### src/rtl/hunger_drive_pkg.sv
// Shared definitions for the hunger drive: state encodings and default tick constants.
package hunger_drive_pkg;

  typedef enum logic [2:0] {
    StSated    = 3'd0,
    StPeckish  = 3'd1,
    StStarving = 3'd2,
    StEating   = 3'd3,
    StCooldown = 3'd4
  } state_e;

  localparam int unsigned DefDebounceTicks = 4;
  localparam int unsigned DefEatTicks      = 8;
  localparam int unsigned DefCooldownTicks = 6;
  localparam int unsigned DefCryPeriod     = 5;
  localparam int unsigned DefCntW          = 4;

endpackage

### src/rtl/hunger_drive_tick_counter.sv
// Saturating tick counter. o_hit flags the enabled tick on which the count reaches Term;
// with Wrap set the counter returns to zero on that tick instead of saturating.
module hunger_drive_tick_counter #(
  parameter int unsigned CntW = 4,
  parameter int unsigned Term = 4,
  parameter bit          Wrap = 1'b0
) (
  input  logic i_clk,
  input  logic i_rst_n,
  input  logic i_clr,
  input  logic i_en,
  output logic o_hit
);

  logic [CntW-1:0] r_count;
  logic            w_hit;

  always_comb begin
    w_hit = i_en && !i_clr && (r_count == CntW'(Term - 1));
  end

  always_ff @(posedge i_clk or negedge i_rst_n) begin
    if (!i_rst_n) begin
      r_count <= '0;
    end else if (i_clr || (Wrap && w_hit)) begin
      r_count <= '0;
    end else if (i_en && (r_count != CntW'(Term))) begin
      r_count <= r_count + 1'b1;
    end
  end

  assign o_hit = w_hit;

endmodule

### src/rtl/hunger_drive.sv
// Hunger behaviour FSM: debounced hunger, eating bouts with cooldown, periodic cry when starving.
// Define HUNGER_DRIVE_GREEDY_EN to keep a bout running through food loss while starving.
module hunger_drive
  import hunger_drive_pkg::*;
#(
  parameter int unsigned DEBOUNCE_TICKS = DefDebounceTicks,
  parameter int unsigned EAT_TICKS      = DefEatTicks,
  parameter int unsigned COOLDOWN_TICKS = DefCooldownTicks,
  parameter int unsigned CRY_PERIOD     = DefCryPeriod,
  parameter int unsigned CNT_W          = DefCntW
) (
  input  logic       clk,
  input  logic       rst_n,
  input  logic       tick,
  input  logic       hungry,
  input  logic       starving,
  input  logic       food,
  output logic       eat,
  output logic       cry,
  output logic       distress,
  output logic [2:0] state_o
);

  state_e r_state, w_state_d;
  logic   r_hungry_q, w_hungry_d;
  logic   r_eat, r_cry, r_distress;
  logic   w_eat, w_cry, w_hold;
  logic   w_deb_hit, w_bout_hit, w_cool_hit, w_cry_hit;

  hunger_drive_tick_counter #(.CntW(CNT_W), .Term(DEBOUNCE_TICKS), .Wrap(1'b1)) u_debounce (
    .i_clk  (clk),
    .i_rst_n(rst_n),
    .i_clr  (hungry == r_hungry_q),
    .i_en   (tick),
    .o_hit  (w_deb_hit)
  );

  // The entry tick is bout tick 1, so the in-state counter terminates one short.
  hunger_drive_tick_counter #(.CntW(CNT_W), .Term(EAT_TICKS - 1), .Wrap(1'b0)) u_bout (
    .i_clk  (clk),
    .i_rst_n(rst_n),
    .i_clr  (r_state != StEating),
    .i_en   (tick),
    .o_hit  (w_bout_hit)
  );

  hunger_drive_tick_counter #(.CntW(CNT_W), .Term(COOLDOWN_TICKS), .Wrap(1'b0)) u_cooldown (
    .i_clk  (clk),
    .i_rst_n(rst_n),
    .i_clr  (r_state != StCooldown),
    .i_en   (tick),
    .o_hit  (w_cool_hit)
  );

  hunger_drive_tick_counter #(.CntW(CNT_W), .Term(CRY_PERIOD), .Wrap(1'b1)) u_cry (
    .i_clk  (clk),
    .i_rst_n(rst_n),
    .i_clr  (r_state != StStarving),
    .i_en   (tick),
    .o_hit  (w_cry_hit)
  );

  // The FSM acts on the debounced value as it stands after this tick.
  assign w_hungry_d = w_deb_hit ? hungry : r_hungry_q;

`ifdef HUNGER_DRIVE_GREEDY_EN
  assign w_hold = starving;
`else
  assign w_hold = 1'b0;
`endif

  always_comb begin
    w_state_d = r_state;
    w_eat     = 1'b0;
    w_cry     = 1'b0;
    case (r_state)
      StSated: begin
        if (tick && w_hungry_d) w_state_d = StPeckish;
      end
      StPeckish: begin
        if (tick) begin
          if (food) begin
            w_state_d = StEating;
            w_eat     = 1'b1;
          end else if (starving) begin
            w_state_d = StStarving;
          end else if (!w_hungry_d) begin
            w_state_d = StSated;
          end
        end
      end
      StStarving: begin
        if (tick) begin
          if (food) begin
            w_state_d = StEating;
            w_eat     = 1'b1;
          end else if (!starving) begin
            w_state_d = StPeckish;
          end else begin
            w_cry = w_cry_hit;
          end
        end
      end
      StEating: begin
        if (tick) begin
          if (!w_hungry_d || (!food && !w_hold)) begin
            w_state_d = StCooldown;
          end else begin
            w_eat = food;
            if (w_bout_hit) w_state_d = StCooldown;
          end
        end
      end
      StCooldown: begin
        if (tick && w_cool_hit) begin
          if (starving)        w_state_d = StStarving;
          else if (w_hungry_d) w_state_d = StPeckish;
          else                 w_state_d = StSated;
        end
      end
      default: w_state_d = StSated;
    endcase
  end

  always_ff @(posedge clk or negedge rst_n) begin
    if (!rst_n) begin
      r_state    <= StSated;
      r_hungry_q <= 1'b0;
      r_eat      <= 1'b0;
      r_cry      <= 1'b0;
      r_distress <= 1'b0;
    end else begin
      r_state    <= w_state_d;
      r_hungry_q <= w_hungry_d;
      r_eat      <= w_eat;
      r_cry      <= w_cry;
      r_distress <= (w_state_d == StStarving);
    end
  end

  assign eat      = r_eat;
  assign cry      = r_cry;
  assign distress = r_distress;
  assign state_o  = r_state;

endmodule

### config.mk
export PLATFORM = asap7
export DESIGN_NAME = hunger_drive
export DESIGN_NICKNAME = d
export VERILOG_FILES = /design/src/rtl/hunger_drive_pkg.sv /design/src/rtl/hunger_drive_tick_counter.sv /design/src/rtl/hunger_drive.sv
export SDC_FILE = /design/constraint.sdc
export NUM_CORES = 1
export LEC_CHECK = 0
export ABC_AREA = 1
export BUFFER_PORTS_ARGS = -buffer_cell BUFx2_ASAP7_75t_R
export CAP_MARGIN = 5
export CORE_UTILIZATION = 50
export CORNER = WC
export DETAILED_ROUTE_END_ITERATION = 8
export PLACE_DENSITY = 0.7
export SYNTH_ARGS = -nofsm -noshare
export SYNTH_HDL_FRONTEND = slang
export SYNTH_SLANG_ARGS = --single-unit
### constraint.sdc
# times in ps, capacitances in fF
create_clock -name clk -period 500 [get_ports clk]
set_input_delay 100 -clock clk [delete_from_list [all_inputs] [get_ports clk]]
set_output_delay 100 -clock clk [all_outputs]
set_load 5 [all_outputs]
[Word-level counts from Yosys, hierarchy flattened]
Cells that the tools add are included.
Storage, ports and cells
  input port bits: 6
  register bits after elaboration: 23
  output and inout bits: 6
  logic and storage cells: 92
Cells by class
  mux-type cells: 33
  add/sub/neg operators: 4
  equality and inequality tests: 17
  reductions and logical operators: 29
Operators with widths (number)
  two-way mux 3 bit: 12
  two-way mux 4 bit: 8
  adder 4 x 1 -> 4 bit (second input constant): 4
  != test 4 x 3 -> 1 bit (second input constant): 4
  one-hot mux 3 bit (5 select lines): 1
  logical AND 1 bit: 14
  == test 4 x 3 -> 1 bit (second input constant): 3
  two-way mux 1 bit: 10
  == test 3 x 2 -> 1 bit (second input constant): 3
  nonzero test 2 bit: 4
  logical NOT 1 bit: 6
  != test 3 x 2 -> 1 bit (second input constant): 2
  == test 4 x 2 -> 1 bit (second input constant): 1
  == test 3 x 1 -> 1 bit (second input constant): 1
  == test 3 bit (second input constant): 1
  logical NOT 3 bit: 1
  logical OR 1 bit: 3
  != test 3 bit (second input constant): 1
  two-way mux 2 bit: 1
  one-hot mux 1 bit (2 select lines): 1
  OR reduction 2 bit: 1
  == test 1 bit: 1

[Longest topological paths before layout]
Gate-level depths: netlist (run 1).
  depth in word-level cells: 11
  mapped depth: 8
  mapped depth without buffers: 8

[Modules after synthesis]
From an unflattened synthesis (run 1), not the netlist that was laid out.
Second synthesis, totals
  cells, all modules: 193
  area, all modules: 25.194 um2
By module, submodules not included
  hunger_drive: instances 1, cells an instance 72, area an instance 9.331 um2, seq. area each 2.654 um2
  hunger_drive_tick_counter (u_cry): instances 1, cells an instance 36, area an instance 4.505 um2, seq. area each 1.516 um2
  hunger_drive_tick_counter (u_debounce): instances 1, cells an instance 30, area an instance 4.010 um2, seq. area each 1.516 um2
  hunger_drive_tick_counter (u_cooldown): instances 1, cells an instance 26, area an instance 3.732 um2, seq. area each 1.516 um2
  hunger_drive_tick_counter (u_bout): instances 1, cells an instance 29, area an instance 3.616 um2, seq. area each 1.516 um2

[Least setup slack after synthesis (run 1)]
Ideal clock, no wire load.
  kind: register -> register
  start: register r_state[1] (netlist: state_o[1])
  end: register u_cry.r_count[1]
  clock period less this slack: 390.7 ps
  path buffers: 0
  stages on the path, launching flop included: 8
  slack: 109.3 ps
  data required time: 466.2 ps
  data arrival time: 356.9 ps
  library setup time: 33.8 ps
  cell sequence: DFFASRHQNx1 INVx2 AND3x1 INVx1 AO21x1 OR2x2 NOR2x1 AO21x2
Between the ends
  cells in the longest elaborated chain, start to end: 6
  elaborated cells on any way between the ends: 7
  classes of those cells: eq/ne: 1; mux: 1; reduce/logical: 5
Ends and longest elaborated chain
  start, declared: RTL line hunger_drive.sv:24  | state_e r_state, w_state_d;
  start signal, assigned: RTL line hunger_drive.sv:127  | r_state <= StSated;
  start signal, assigned: RTL line hunger_drive.sv:133  | r_state <= w_state_d;
  != test 3 x 2 -> 1 bit *: RTL line hunger_drive.sv:58  | .i_clr (r_state != StStarving),
  logical NOT 1 bit: RTL line hunger_drive_tick_counter.sv:19  | w_hit = i_en && !i_clr && (r_count == CntW'(Term - 1));
  logical AND 1 bit (2 in a row): RTL line hunger_drive_tick_counter.sv:19
  logical OR 1 bit *: RTL line hunger_drive_tick_counter.sv:25  | end else if (i_clr || (Wrap && w_hit)) begin
  two-way mux 4 bit or nonzero test 2 bit (tied branches)
  end signal, assigned: RTL line hunger_drive_tick_counter.sv:28  | r_count <= r_count + 1'b1;
  end, declared: RTL line hunger_drive_tick_counter.sv:15  | logic [CntW-1:0] r_count;
Every way passes the cells marked *; elsewhere a longest branch is shown, timed or not.
A chain may end at the register's enable or synchronous reset.

[Worst setup path in the final report (run 1)]
  start: register u_debounce.r_count[0]
  end: register r_state[0] (netlist: state_o[0])
Between the ends
  cells in the longest elaborated chain, start to end: 8
  elaborated cells on any way between the ends: 17
  classes of those cells: eq/ne: 1; mux: 12; reduce/logical: 4
Ends and longest elaborated chain
  start, declared: RTL line hunger_drive_tick_counter.sv:15
  start signal, assigned: RTL line hunger_drive_tick_counter.sv:28
  == test 4 x 2 -> 1 bit *: RTL line hunger_drive_tick_counter.sv:19
  logical AND 1 bit *: RTL line hunger_drive_tick_counter.sv:19
  two-way mux 1 bit *: RTL line hunger_drive.sv:64  | assign w_hungry_d = w_deb_hit ? hungry : r_hungry_q;
  named net w_hungry_d: RTL line hunger_drive.sv:25  | logic r_hungry_q, w_hungry_d;
  two-way mux 3 bit or logical NOT 1 bit (tied branches): RTL line hunger_drive.sv:87, hunger_drive.sv:106
  two-way mux 3 bit or logical OR 1 bit (tied branches): RTL line hunger_drive.sv:85, hunger_drive.sv:106
  two-way mux 3 bit (on tied branches): RTL line hunger_drive.sv:82, hunger_drive.sv:106
  two-way mux 3 bit (on tied branches): RTL line hunger_drive.sv:81, hunger_drive.sv:105
  one-hot mux 3 bit (5 select lines) *: RTL line hunger_drive.sv:76  | case (r_state)
  named net w_state_d[0]: RTL line hunger_drive.sv:24
The timed path passes the listed nets; every way through them passes the cells marked *.

==> PnR_summary.wiki, run 1 <==
{| class="wikitable"
! Metric !! Value
|-
| Share of cells above drive strength 1 || 22.1%
|-
| Maximum frequency from static timing analysis || 2490 MHz
|-
| Accumulated negative setup slack || 0 ps
|-
| Total Die Area || 72.0 um2
|-
| Setup violations, final || 0
|-
| Fill count || 227
|-
| Via count || 1420
|-
| Number of global-route vias before repair || 1248
|-
| Crit path max-delay family || simple AND/OR/NAND/NOR gates
|-
| CTS H-tree lvls || 1
|-
| Multi-input gate area in the final layout || 10.4 um2
|-
| Core Region || 39.9 um2
|-
| Final Cell Area || 24.0 um2
|-
| Routed length per placed instance || 1.36 um
|-
| Worst Tran Pin Value || 157 ps
|-
| Starting density of the core || 52.7%
|-
| Unrepaired setup endpoints after global routing || no
|-
| Type of the most critical hold path || in2async
|-
| Clock period minus final worst setup slack || 402 ps
|-
| Global router's overall resource usage || 6.25%
|-
| Ranking of synthesized cells by area || DFFASRHQNx1_ASAP7_75t_R, AND3x1_ASAP7_75t_R, INVx1_ASAP7_75t_R
|-
| Critical Path Sink Type || flop
|-
| Crit path DAT || 448 ps
|-
| Number of placed cells counting well taps || 237
|-
| Cell chain of the critical path || NOR2x2 -> AND2x4 -> NAND3x1 -> OAI21x1 -> NAND2x2 -> AOI21x1 -> OR2x2
|-
| Number of routed nets with antenna violations || 0
|-
| Tcrit/Tclk final || 80.4%
|-
| Setup Skew || 6.10 ps
|-
| Number of setup buffers added after CTS || 0
|-
| CTS Buf Count || 3
|-
| Max Cap Viol || 0
|-
| Maximum fanout encountered on the critical timing path || 5
|-
| Category of the most critical setup path || reg2reg
|-
| M4 wire len || 23 um
|-
| Via density || 5.89
|-
| Vertical extent of the die || 8.48 um
|-
| Leakage Power || 227 nW
|-
| Post-route non-filler standard cell count || 241
|-
| Peak per-stage delay on the critical path || 136 ps
|-
| Post-Place Cell Area || 23.8 um2
|-
| Post-CTS Resized || 0
|-
| Kind of launch point of the worst setup path || flop
|-
| Maximum clock insertion buffer count || 2
|-
| Clock transition at the registers of the reported paths || 57 ps
|-
| Critical-path cell with the highest stage delay || DFFASRHQNx1_ASAP7_75t_R
|-
| # clock sinks || 23
|-
| Wire length on M2 || 136 um
|-
| Synth Area per Inst || 0.130 um2
|-
| Max-slew headroom || 50.8%
|-
| Global-route wire length before repair || 556 um
|-
| Count of antenna diodes in the layout || 0
|-
| Routability cong. || 0.481
|-
| Post-CTS Hold Fix Bufs || 0
|-
| Horizontal die dimension || 8.48 um
|-
| Clock insertion delay at the later pin of the skew report || 70 ps
|-
| Storage element area || 8.72 um2
|-
| Critical path required time || 546 ps
|-
| Final number of hold-violating endpoints || 0
|-
| Number of buffer and inverter instances along the worst setup path || 0
|-
| DR pass1 iterations || 2
|-
| Count of different cell masters after synthesis || 28
|-
| Post-Synthesis Cell Area || 21.0 um2
|-
| FF+latch count, synth || 23
|-
| Row cnt || 23
|-
| Leading area contributor after synthesis || DFFASRHQNx1_ASAP7_75t_R
|-
| Post-Synthesis Cells || 162
|-
| Area overhead of the layout relative to synthesis || 14.4%
|-
| Root buf cell || BUFx2_ASAP7_75t_R
|-
| DR WL M3 || 160 um
|-
| Yosys warns || 1
|-
| WL final || 328 um
|-
| Overflow after GRT || 0
|-
| Slew Viols, Final || 0
|-
| Count of input and output buffers || 11
|-
| Share of the synthesized area in the top cell type || 41.5%
|-
| Max rail drop VDD || 1.67 mV
|-
| Status || completed
|-
| Power per cell area || 4660 nW/um2
|-
| Utilization of the core after routing || 60.2%
|-
| Final layout net count || 202
|-
| Number of design-rule violations left by the first detailed-router iteration || 18
|-
| Top Ports || 12
|-
| CTS tree || built
|-
| Sequential element share of the synthesized area || 41.5%
|-
| DRC violation count after routing || 0
|-
| Largest net degree at the start of global routing || 24
|-
| DP HPWL || 263 um
|}
## cells in the final DEF (no fill, tap or decap), types with 2 or more instances in the layout
cell                      n
AND2x2_ASAP7_75t_R        7
AND3x1_ASAP7_75t_R       17
AO21x1_ASAP7_75t_R       11
AOI211x1_ASAP7_75t_R      2
AOI21x1_ASAP7_75t_R       7
BUFx2_ASAP7_75t_R        16
DFFASRHQNx1_ASAP7_75t_R  23
INVx1_ASAP7_75t_R        28
INVx2_ASAP7_75t_R         4
NAND2x1_ASAP7_75t_R      11
NAND2x2_ASAP7_75t_R       2
NAND3x1_ASAP7_75t_R       2
NOR2x1_ASAP7_75t_R       13
NOR3x1_ASAP7_75t_R        2
OA211x2_ASAP7_75t_R       2
OA21x2_ASAP7_75t_R        4
OAI21x1_ASAP7_75t_R       7
OR2x2_ASAP7_75t_R         2
OR3x1_ASAP7_75t_R         4
TIEHIx1_ASAP7_75t_R      23
XNOR2x2_ASAP7_75t_R       3
## path summary, 6_finish.rpt
check | start | cells after the start | slack, ps | end
max | u_debounce.r_count[0] | 7 | 98 | state_o[0]
min | rst_n | 1 | 43 | u_debounce.r_count[0]
max reg2reg | u_debounce.r_count[0] | 7 | 98 | state_o[0]
min reg2reg | u_bout.r_count[1] | 1 | 101 | u_bout.r_count[1]
max in group asynchronous | rst_n | 1 | 415 | u_cooldown.r_count[0]
min in group clk | food | 3 | 68 | eat
## routing by layer
layer	vias to the layer above	part of all wire, %	global-route usage, %
M7	-	0	0
M3	66	49	12.2
M1	559	-	-
M6	0	0	0
M4	7	7.0	1.67
M5	0	2.4	2.38
M2	788	41	14.4
## power breakdown
group	internal, mW	total, mW	switching (mW)	leakage [nW]
logic	0.0207	0.0507	0.0298	180
registers	0.0355	0.0427	0.00721	43.1
clock network	0.00636	0.0185	0.0121	3.77
total	0.0626	0.112	0.0491	227
## metrics by stage
stage	hold slack, ps	power (mW)	setup slack, ps
floorplan	71.8	0.0869	109
global placement	101	0.0939	108
detailed placement	103	0.0947	103
CTS	42.6	0.113	95.8
global route	43.6	0.117	81.1
finish	43.2	0.112	97.9
## worst reg2reg max path, delay by kind of cell, from the launching register on
kind            cells  stage delay, ps
simple gates        5             157
compound gates      2              85
flops               1             136
## cells in the mapped netlist
library cell	instances
AO21x1_ASAP7_75t_R	11
AO32x1_ASAP7_75t_R	1
TIEHIx1_ASAP7_75t_R	1
BUFx3_ASAP7_75t_R	1
NAND2x2_ASAP7_75t_R	2
AOI21x1_ASAP7_75t_R	7
AND5x1_ASAP7_75t_R	1
BUFx6f_ASAP7_75t_R	1
NOR2x1_ASAP7_75t_R	13
OR2x2_ASAP7_75t_R	2
NOR2x2_ASAP7_75t_R	1
AOI211x1_ASAP7_75t_R	2
AND2x4_ASAP7_75t_R	1
NAND3x1_ASAP7_75t_R	2
XNOR2x2_ASAP7_75t_R	3
AND3x1_ASAP7_75t_R	17
NOR3x1_ASAP7_75t_R	2
OA211x2_ASAP7_75t_R	2
AND2x2_ASAP7_75t_R	7
OR3x1_ASAP7_75t_R	4
INVx2_ASAP7_75t_R	4
DFFASRHQNx1_ASAP7_75t_R	23
AO21x2_ASAP7_75t_R	1
BUFx2_ASAP7_75t_R	3
INVx1_ASAP7_75t_R	28
OAI21x1_ASAP7_75t_R	7
NAND2x1_ASAP7_75t_R	11
OA21x2_ASAP7_75t_R	4
## logic make-up after synthesis
kind of cell           count (synthesis)  synth area share [%]
AO/OA/AOI/OAI                         35                  18.1
buffers and inverters                 37                  9.08
other                                  1                 0.208
AND/OR/NAND/NOR                       63                  28.8
XOR/XNOR                               3                  2.29
flip-flops                            23                  41.5
## cell type report
class / instances / area share, %
flip-flops and latches: 23 / 36.3
multi-input cells: 101 / 43.1
clock buffers: 4 / 1.21
inverters: 32 / 6.06
well taps: 46 / 5.58
tie cells: 23 / 4.18
repair buffers: 12 / 3.64
## sequential cells by signal, indices dropped and copies added, names as in the netlist
name	count
u_bout.r_count	4
u_cooldown.r_count	4
u_cry.r_count	4
u_debounce.r_count	4
state_o	3
cry	1
distress	1
eat	1
r_hungry_q	1
No activity file was read; power rests on OpenSTA's default activity.
==> run 2, diff against run 1 <==
ABC_AREA = 0   (was 1)
clock period = 390 ps   (was 500 ps; I/O delays follow)
==> PnR_summary.wiki, run 2 <==
{| class="wikitable"
! Metric !! Value
|-
| Crit path max-delay family || flip-flops
|-
| Number of setup buffers added after CTS || 0
|-
| Slew Viols, Final || 0
|-
| Critical path required time || 312 ps
|-
| Number of design-rule violations left by the first detailed-router iteration || 10
|-
| Number of buffer and inverter instances along the worst setup path || 2
|-
| Relative contribution of combinational cells to total power || 47.9%
|-
| Via density || 5.94
|-
| Peak per-stage delay on the critical path || 126 ps
|-
| Number of global-route vias before repair || 1284
|-
| Maximum frequency from static timing analysis || 2700 MHz
|-
| Vertical extent of the die || 8.22 um
|-
| Overflow after GRT || 0
|-
| CTS Buf Count || 3
|-
| DRC violation count after routing || 0
|-
| Share of cells above drive strength 1 || 31.2%
|-
| Via count || 1384
|-
| Share of the synthesized area in the top cell type || 45.1%
|-
| Internal || 90.5 uW
|-
| Clock transition at the registers of the reported paths || 60 ps
|-
| Tcrit/Tclk final || 95.0%
|-
| Horizontal die dimension || 8.22 um
|-
| Post-CTS Hold Fix Bufs || 0
|-
| Top Ports || 12
|-
| Yosys warns || 1
|-
| Setup violations, final || 0
|-
| Setup Skew || 8.64 ps
|-
| Max rail drop VDD || 1.92 mV
|-
| Post-Synthesis Cells || 145
|-
| Kind of launch point of the worst setup path || flop
|-
| Ranking of synthesized cells by instance count || INVx1_ASAP7_75t_R, DFFASRHQNx1_ASAP7_75t_R, AND3x1_ASAP7_75t_R
|-
| Final Hold Slack || 17.8 ps
|-
| Post-Synthesis Cell Area || 19.3 um2
|-
| CTS tree || built
|-
| Leakage Power || 235 nW
|-
| Total Die Area || 67.6 um2
|-
| Global router's overall resource usage || 6.23%
|-
| Ys flop type || DFFASRHQNx1_ASAP7_75t_R
|-
| Crit path DAT || 293 ps
|-
| Row cnt || 22
|-
| DP HPWL || 257 um
|-
| CTS H-tree lvls || 1
|-
| Count of input and output buffers || 11
|-
| DR pass1 iterations || 2
|-
| DR WL M3 || 166 um
|-
| Area overhead of the layout relative to synthesis || 20.2%
|-
| Worst Tran Pin Value || 151 ps
|-
| Most common library cell in the layout ignoring fill and taps || BUFx2_ASAP7_75t_R
|-
| Unrepaired setup endpoints after global routing || no
|-
| Root buf cell || BUFx2_ASAP7_75t_R
|-
| Global-route wire length before repair || 546 um
|-
| Sequential element share of the synthesized area || 45.1%
|-
| Final Cell Area || 23.3 um2
|-
| Max-slew headroom || 52.9%
|-
| Commonest cells after routing, fill and taps aside || BUFx2_ASAP7_75t_R, INVx1_ASAP7_75t_R, DFFASRHQNx1_ASAP7_75t_R, TIEHIx1_ASAP7_75t_R, AND3x1_ASAP7_75t_R
|-
| WL final || 327 um
|-
| Post-Place Cell Area || 23.0 um2
|-
| Largest net degree at the start of global routing || 24
|-
| Ranking of synthesized cells by area || DFFASRHQNx1_ASAP7_75t_R, AND3x1_ASAP7_75t_R, INVx1_ASAP7_75t_R
|-
| Cell chain of the critical path || INVx1 -> BUFx2
|-
| # clock sinks || 23
|-
| Number of routed nets with antenna violations || 0
|-
| Clock insertion delay at the later pin of the skew report || 72 ps
|-
| Starting density of the core || 52.9%
|-
| Clock period minus final worst setup slack || 371 ps
|-
| Share of synthesized flip-flops with an asynchronous set or reset || 100%
|-
| Routed length per placed instance || 1.40 um
|-
| Leading area contributor after synthesis || DFFASRHQNx1_ASAP7_75t_R
|-
| Post-CTS Resized || 0
|-
| Reg-to-reg setup timing slack || 22 ps
|-
| Status || completed
|-
| Maximum clock insertion buffer count || 2
|-
| Synth Area per Inst || 0.133 um2
|-
| Clock share of power || 15.4%
|-
| Critical-path cell with the highest stage delay || DFFASRHQNx1_ASAP7_75t_R
|-
| Critical Path Sink Type || primary output
|-
| Final layout net count || 196
|-
| Count of different cell masters after synthesis || 25
|-
| Power per cell area || 6700 nW/um2
|-
| Accumulated negative setup slack || 0 ps
|-
| Type of the most critical hold path || in2async
|-
| Maximum fanout encountered on the critical timing path || 5
|-
| M4 wire len || 16 um
|-
| Count of antenna diodes in the layout || 0
|-
| FF+latch count, synth || 23
|-
| Most used standard cell by instance count after synthesis || INVx1_ASAP7_75t_R
|-
| Core Region || 36.6 um2
|-
| Max Cap Viol || 0
|-
| Routability cong. || 0.494
|-
| Switching share of power || 41.7%
|-
| Final number of hold-violating endpoints || 0
|-
| Wire length on M2 || 139 um
|-
| P_sw || 64.9 uW
|-
| Seq pwr share || 36.7%
|-
| Category of the most critical setup path || reg2out
|}
-- run 2: cell types whose count changed in the layout (fill, tap and decap cells not counted), sizes merged, moves of 6 or more --
cell	before	now
OA21	4	10
AOI21	7	1
BUF	16	29
AO21	12	4
NOR2	14	6
INV	32	25
-- run 2: area by class of cell --
cell class,instances,area (um2)
fillers,217,13.3
multi-input cells,89,8.95
flip-flops and latches,23,8.72
repair buffers,25,1.90
well taps,44,1.28
inverters,25,1.11
tie cells,23,1.01
clock buffers,4,0.292
-- run 2: routing by layer --
metal | up-vias | part of all wire [%] | track usage [%]
M1 | 558 | - | -
M7 | - | 0 | 0
M3 | 50 | 51 | 13.1
M4 | 5 | 4.9 | 1.17
M5 | 0 | 1.2 | 1.87
M6 | 0 | 0 | 0
M2 | 771 | 43 | 14.2
-- run 2: metrics by stage --
stage / cells / utilization, % / worst slack, ps / power [mW]
finish: 233 / 63.6 / 19.4 / 0.156
detailed placement: 229 / 62.8 / 15.5 / 0.133
global route: 233 / 63.6 / 6.37 / 0.162
floorplan: 167 / - / 1.47 / 0.118
CTS: 233 / 63.6 / 18.2 / 0.156
global placement: 229 / 62.8 / 19.2 / 0.132
-- run 2: logic make-up (layout without fill, tap and decap cells) --
| group | Yosys count | count (layout) | synth area share [%] |
|---|---|---|---|
| buffers and inverters | 32 | 54 | 8.44 |
| and+or+nand+nor | 56 | 56 | 26.7 |
| AOI/OAI and AO/OA | 30 | 30 | 17.1 |
| other | 1 | 23 | 0.226 |
| xor gates and xnor gates | 3 | 3 | 2.49 |
| DFF | 23 | 23 | 45.1 |
-- run 2: power by group through the flow --
stage          Combinational [mW]  Clock (mW)  Sequential (mW)
6_report                   0.0746      0.0239           0.0572
5_1_grt                    0.0778      0.0259           0.0579
4_1_cts                    0.0745      0.0246           0.0573
3_5_place_dp               0.0742           0           0.0584
3_3_place_gp               0.0731           0           0.0584
2_1_floorplan              0.0619           0           0.0558
-- run 2: final timing paths --
check                                           start               endpoint  cells after the start
min in group clk                                 food                    eat                      2
worst max register to register  u_debounce.r_count[2]                    eat                      5
max in group asynchronous                       rst_n       u_cry.r_count[3]                      1
worst max-delay path                       state_o[0]             state_o[0]                      2
worst min register to register  u_cooldown.r_count[1]  u_cooldown.r_count[1]                      2
worst min-delay path                            rst_n      u_bout.r_count[1]                      1
-- run 2: worst register-to-register path, stage by stage (launching register included) --
cell and delay (ps):
DFFASRHQNx1_ASAP7_75t_R 104, BUFx2_ASAP7_75t_R 44, AND5x1_ASAP7_75t_R 69, OA21x2_ASAP7_75t_R 44, OR3x1_ASAP7_75t_R 26, AND5x1_ASAP7_75t_R 61
==> run 3, diff against run 2 <==
clock period = 470 ps   (was 390 ps; I/O delays follow)
==> PnR_summary.wiki, run 3 (synthesis gave the netlist of run 2 again) <==
{| class="wikitable"
! Metric !! Value
|-
| Status || completed
|-
| Tcrit/Tclk final || 85.8%
|-
| Wire length on M2 || 119 um
|-
| Top Ports || 12
|-
| Relative contribution of combinational cells to total power || 44.8%
|-
| Number of global-route vias before repair || 1235
|-
| CTS H-tree lvls || 1
|-
| Clock period minus final worst setup slack || 403 ps
|-
| Routed length per placed instance || 1.45 um
|-
| Final number of hold-violating endpoints || 0
|-
| Worst Tran Pin Value || 153 ps
|-
| Critical path required time || 376 ps
|-
| CTS tree || built
|-
| DR pass1 iterations || 2
|-
| Area overhead of the layout relative to synthesis || 15.0%
|-
| Vertical extent of the die || 8.22 um
|-
| Root buf cell || BUFx2_ASAP7_75t_R
|-
| Most common library cell in the layout ignoring fill and taps || INVx1_ASAP7_75t_R
|-
| Internal || 71.7 uW
|-
| Type of the most critical hold path || in2async
|-
| Global router's overall resource usage || 6.33%
|-
| Number of setup buffers added after CTS || 0
|-
| Commonest cells after routing, fill and taps aside || INVx1_ASAP7_75t_R, DFFASRHQNx1_ASAP7_75t_R, TIEHIx1_ASAP7_75t_R
|-
| Clock share of power || 15.8%
|-
| Setup violations, final || 0
|-
| R2R Path Start || u_debounce.r_count[2]
|-
| Max rail drop VDD || 1.58 mV
|-
| Number of cell instances on the worst register-to-register path || 5
|-
| Row cnt || 22
|-
| WL final || 319 um
|-
| Clock transition at the registers of the reported paths || 57 ps
|-
| DRC violation count after routing || 0
|-
| Number of design-rule violations left by the first detailed-router iteration || 60
|-
| Crit path DAT || 309 ps
|-
| Power per cell area || 5580 nW/um2
|-
| Maximum fanout encountered on the critical timing path || 7
|-
| Starting density of the core || 52.9%
|-
| Horizontal die dimension || 8.22 um
|-
| Reg-to-reg setup timing slack || 79 ps
|-
| Clock insertion delay at the later pin of the skew report || 70 ps
|-
| Maximum clock insertion buffer count || 2
|-
| Core Region || 36.6 um2
|-
| Category of the most critical setup path || reg2out
|-
| Largest net degree at the start of global routing || 24
|-
| Final Cell Area || 22.2 um2
|-
| Seq pwr share || 39.3%
|-
| Post-CTS Hold Fix Bufs || 0
|-
| Number of routed nets with antenna violations || 0
|-
| Crit Reg-Reg Endpoint || state_o[0]
|-
| Via density || 6.32
|-
| Leakage Power || 216 nW
|-
| DP HPWL || 241 um
|-
| Accumulated negative setup slack || 0 ps
|-
| # clock sinks || 23
|-
| Global-route wire length before repair || 550 um
|-
| Total chip power || 124 uW
|-
| CTS Buf Count || 3
|-
| DR WL M3 || 163 um
|-
| Switching share of power || 42.1%
|-
| Final layout net count || 183
|-
| Maximum frequency from static timing analysis || 2480 MHz
|-
| Share of cells above drive strength 1 || 26.1%
|-
| Post-Place Cell Area || 22.0 um2
|-
| Slew Viols, Final || 0
|-
| Unrepaired setup endpoints after global routing || no
|-
| P_sw || 52.3 uW
|-
| M4 wire len || 31 um
|-
| Critical Path Sink Type || primary output
|-
| Post-CTS Resized || 0
|-
| Count of input and output buffers || 11
|-
| Max Cap Viol || 0
|-
| Setup Skew || 6.26 ps
|-
| Via count || 1390
|-
| Total Die Area || 67.6 um2
|-
| Routability cong. || 0.484
|-
| Max-slew headroom || 52.3%
|-
| Overflow after GRT || 0
|-
| Kind of launch point of the worst setup path || flop
|-
| Count of antenna diodes in the layout || 0
|}
==> run 3: cell count changes in the layout (fill, tap and decap cells not counted), sizes merged <==
cell,change
BUF,-13
==> run 3: how the worst max path moves through the flow <==
stage / from / endpoint / slack, ps / depth (start not counted)
6_report: state_o[0] / state_o[0] / 67 / 2
3_5_place_dp: tick / state_o[0] / 55 / 6
3_3_place_gp: tick / state_o[0] / 56 / 6
2_1_floorplan: state_o[1] / u_cry.r_count[0] / 81 / 6
5_1_grt: state_o[0] / state_o[0] / 52 / 2
4_1_cts: state_o[0] / state_o[0] / 66 / 2
==> run 3: critical path, stage by stage, from the launching register on <==
cell and delay (ps):
DFFASRHQNx1_ASAP7_75t_R 138, INVx1_ASAP7_75t_R 46, BUFx2_ASAP7_75t_R 54
==> run 3: stage by stage <==
stage | hold WS (ps) | setup slack [ps] | instances | util (%)
after floorplan | 65.8 | 81.5 | 167 | -
after detailed placement | 109 | 54.9 | 216 | 60.0
final | 36.6 | 66.8 | 220 | 60.8
after global routing | 35.2 | 51.8 | 220 | 60.8
after global placement | 107 | 56.3 | 216 | 60.0
after CTS | 37.3 | 65.5 | 220 | 60.8
==> run 3: final cells by class <==
type,count,area [um2]
Inverter,25,1.11
Tie cell,23,1.01
Tap cell,44,1.28
Clock buffer,4,0.292
Fill cell,199,14.3
Timing Repair Buffer,12,0.889
Multi-Input combinational cell,89,8.95
Sequential cell,23,8.72
==> run 3: per-layer routing <==
layer  share of wire (%)  vias up  global-route usage [%]
M1                     -      532                       -
M3                    51       75                    12.8
M6                     0        0                       0
M4                   9.7        7                    1.90
M5                   1.6        0                    1.87
M2                    37      776                    14.4
M7                     0        -                       0
==> run 3: power groups by stage <==
stage | Combinational [mW] | Clock [mW] | Sequential (mW)
after CTS | 0.0556 | 0.0201 | 0.0488
after detailed placement | 0.0553 | 0 | 0.0499
after global placement | 0.0550 | 0 | 0.0498
after floorplan | 0.0514 | 0 | 0.0463
after global routing | 0.0584 | 0.0218 | 0.0494
final | 0.0557 | 0.0197 | 0.0489
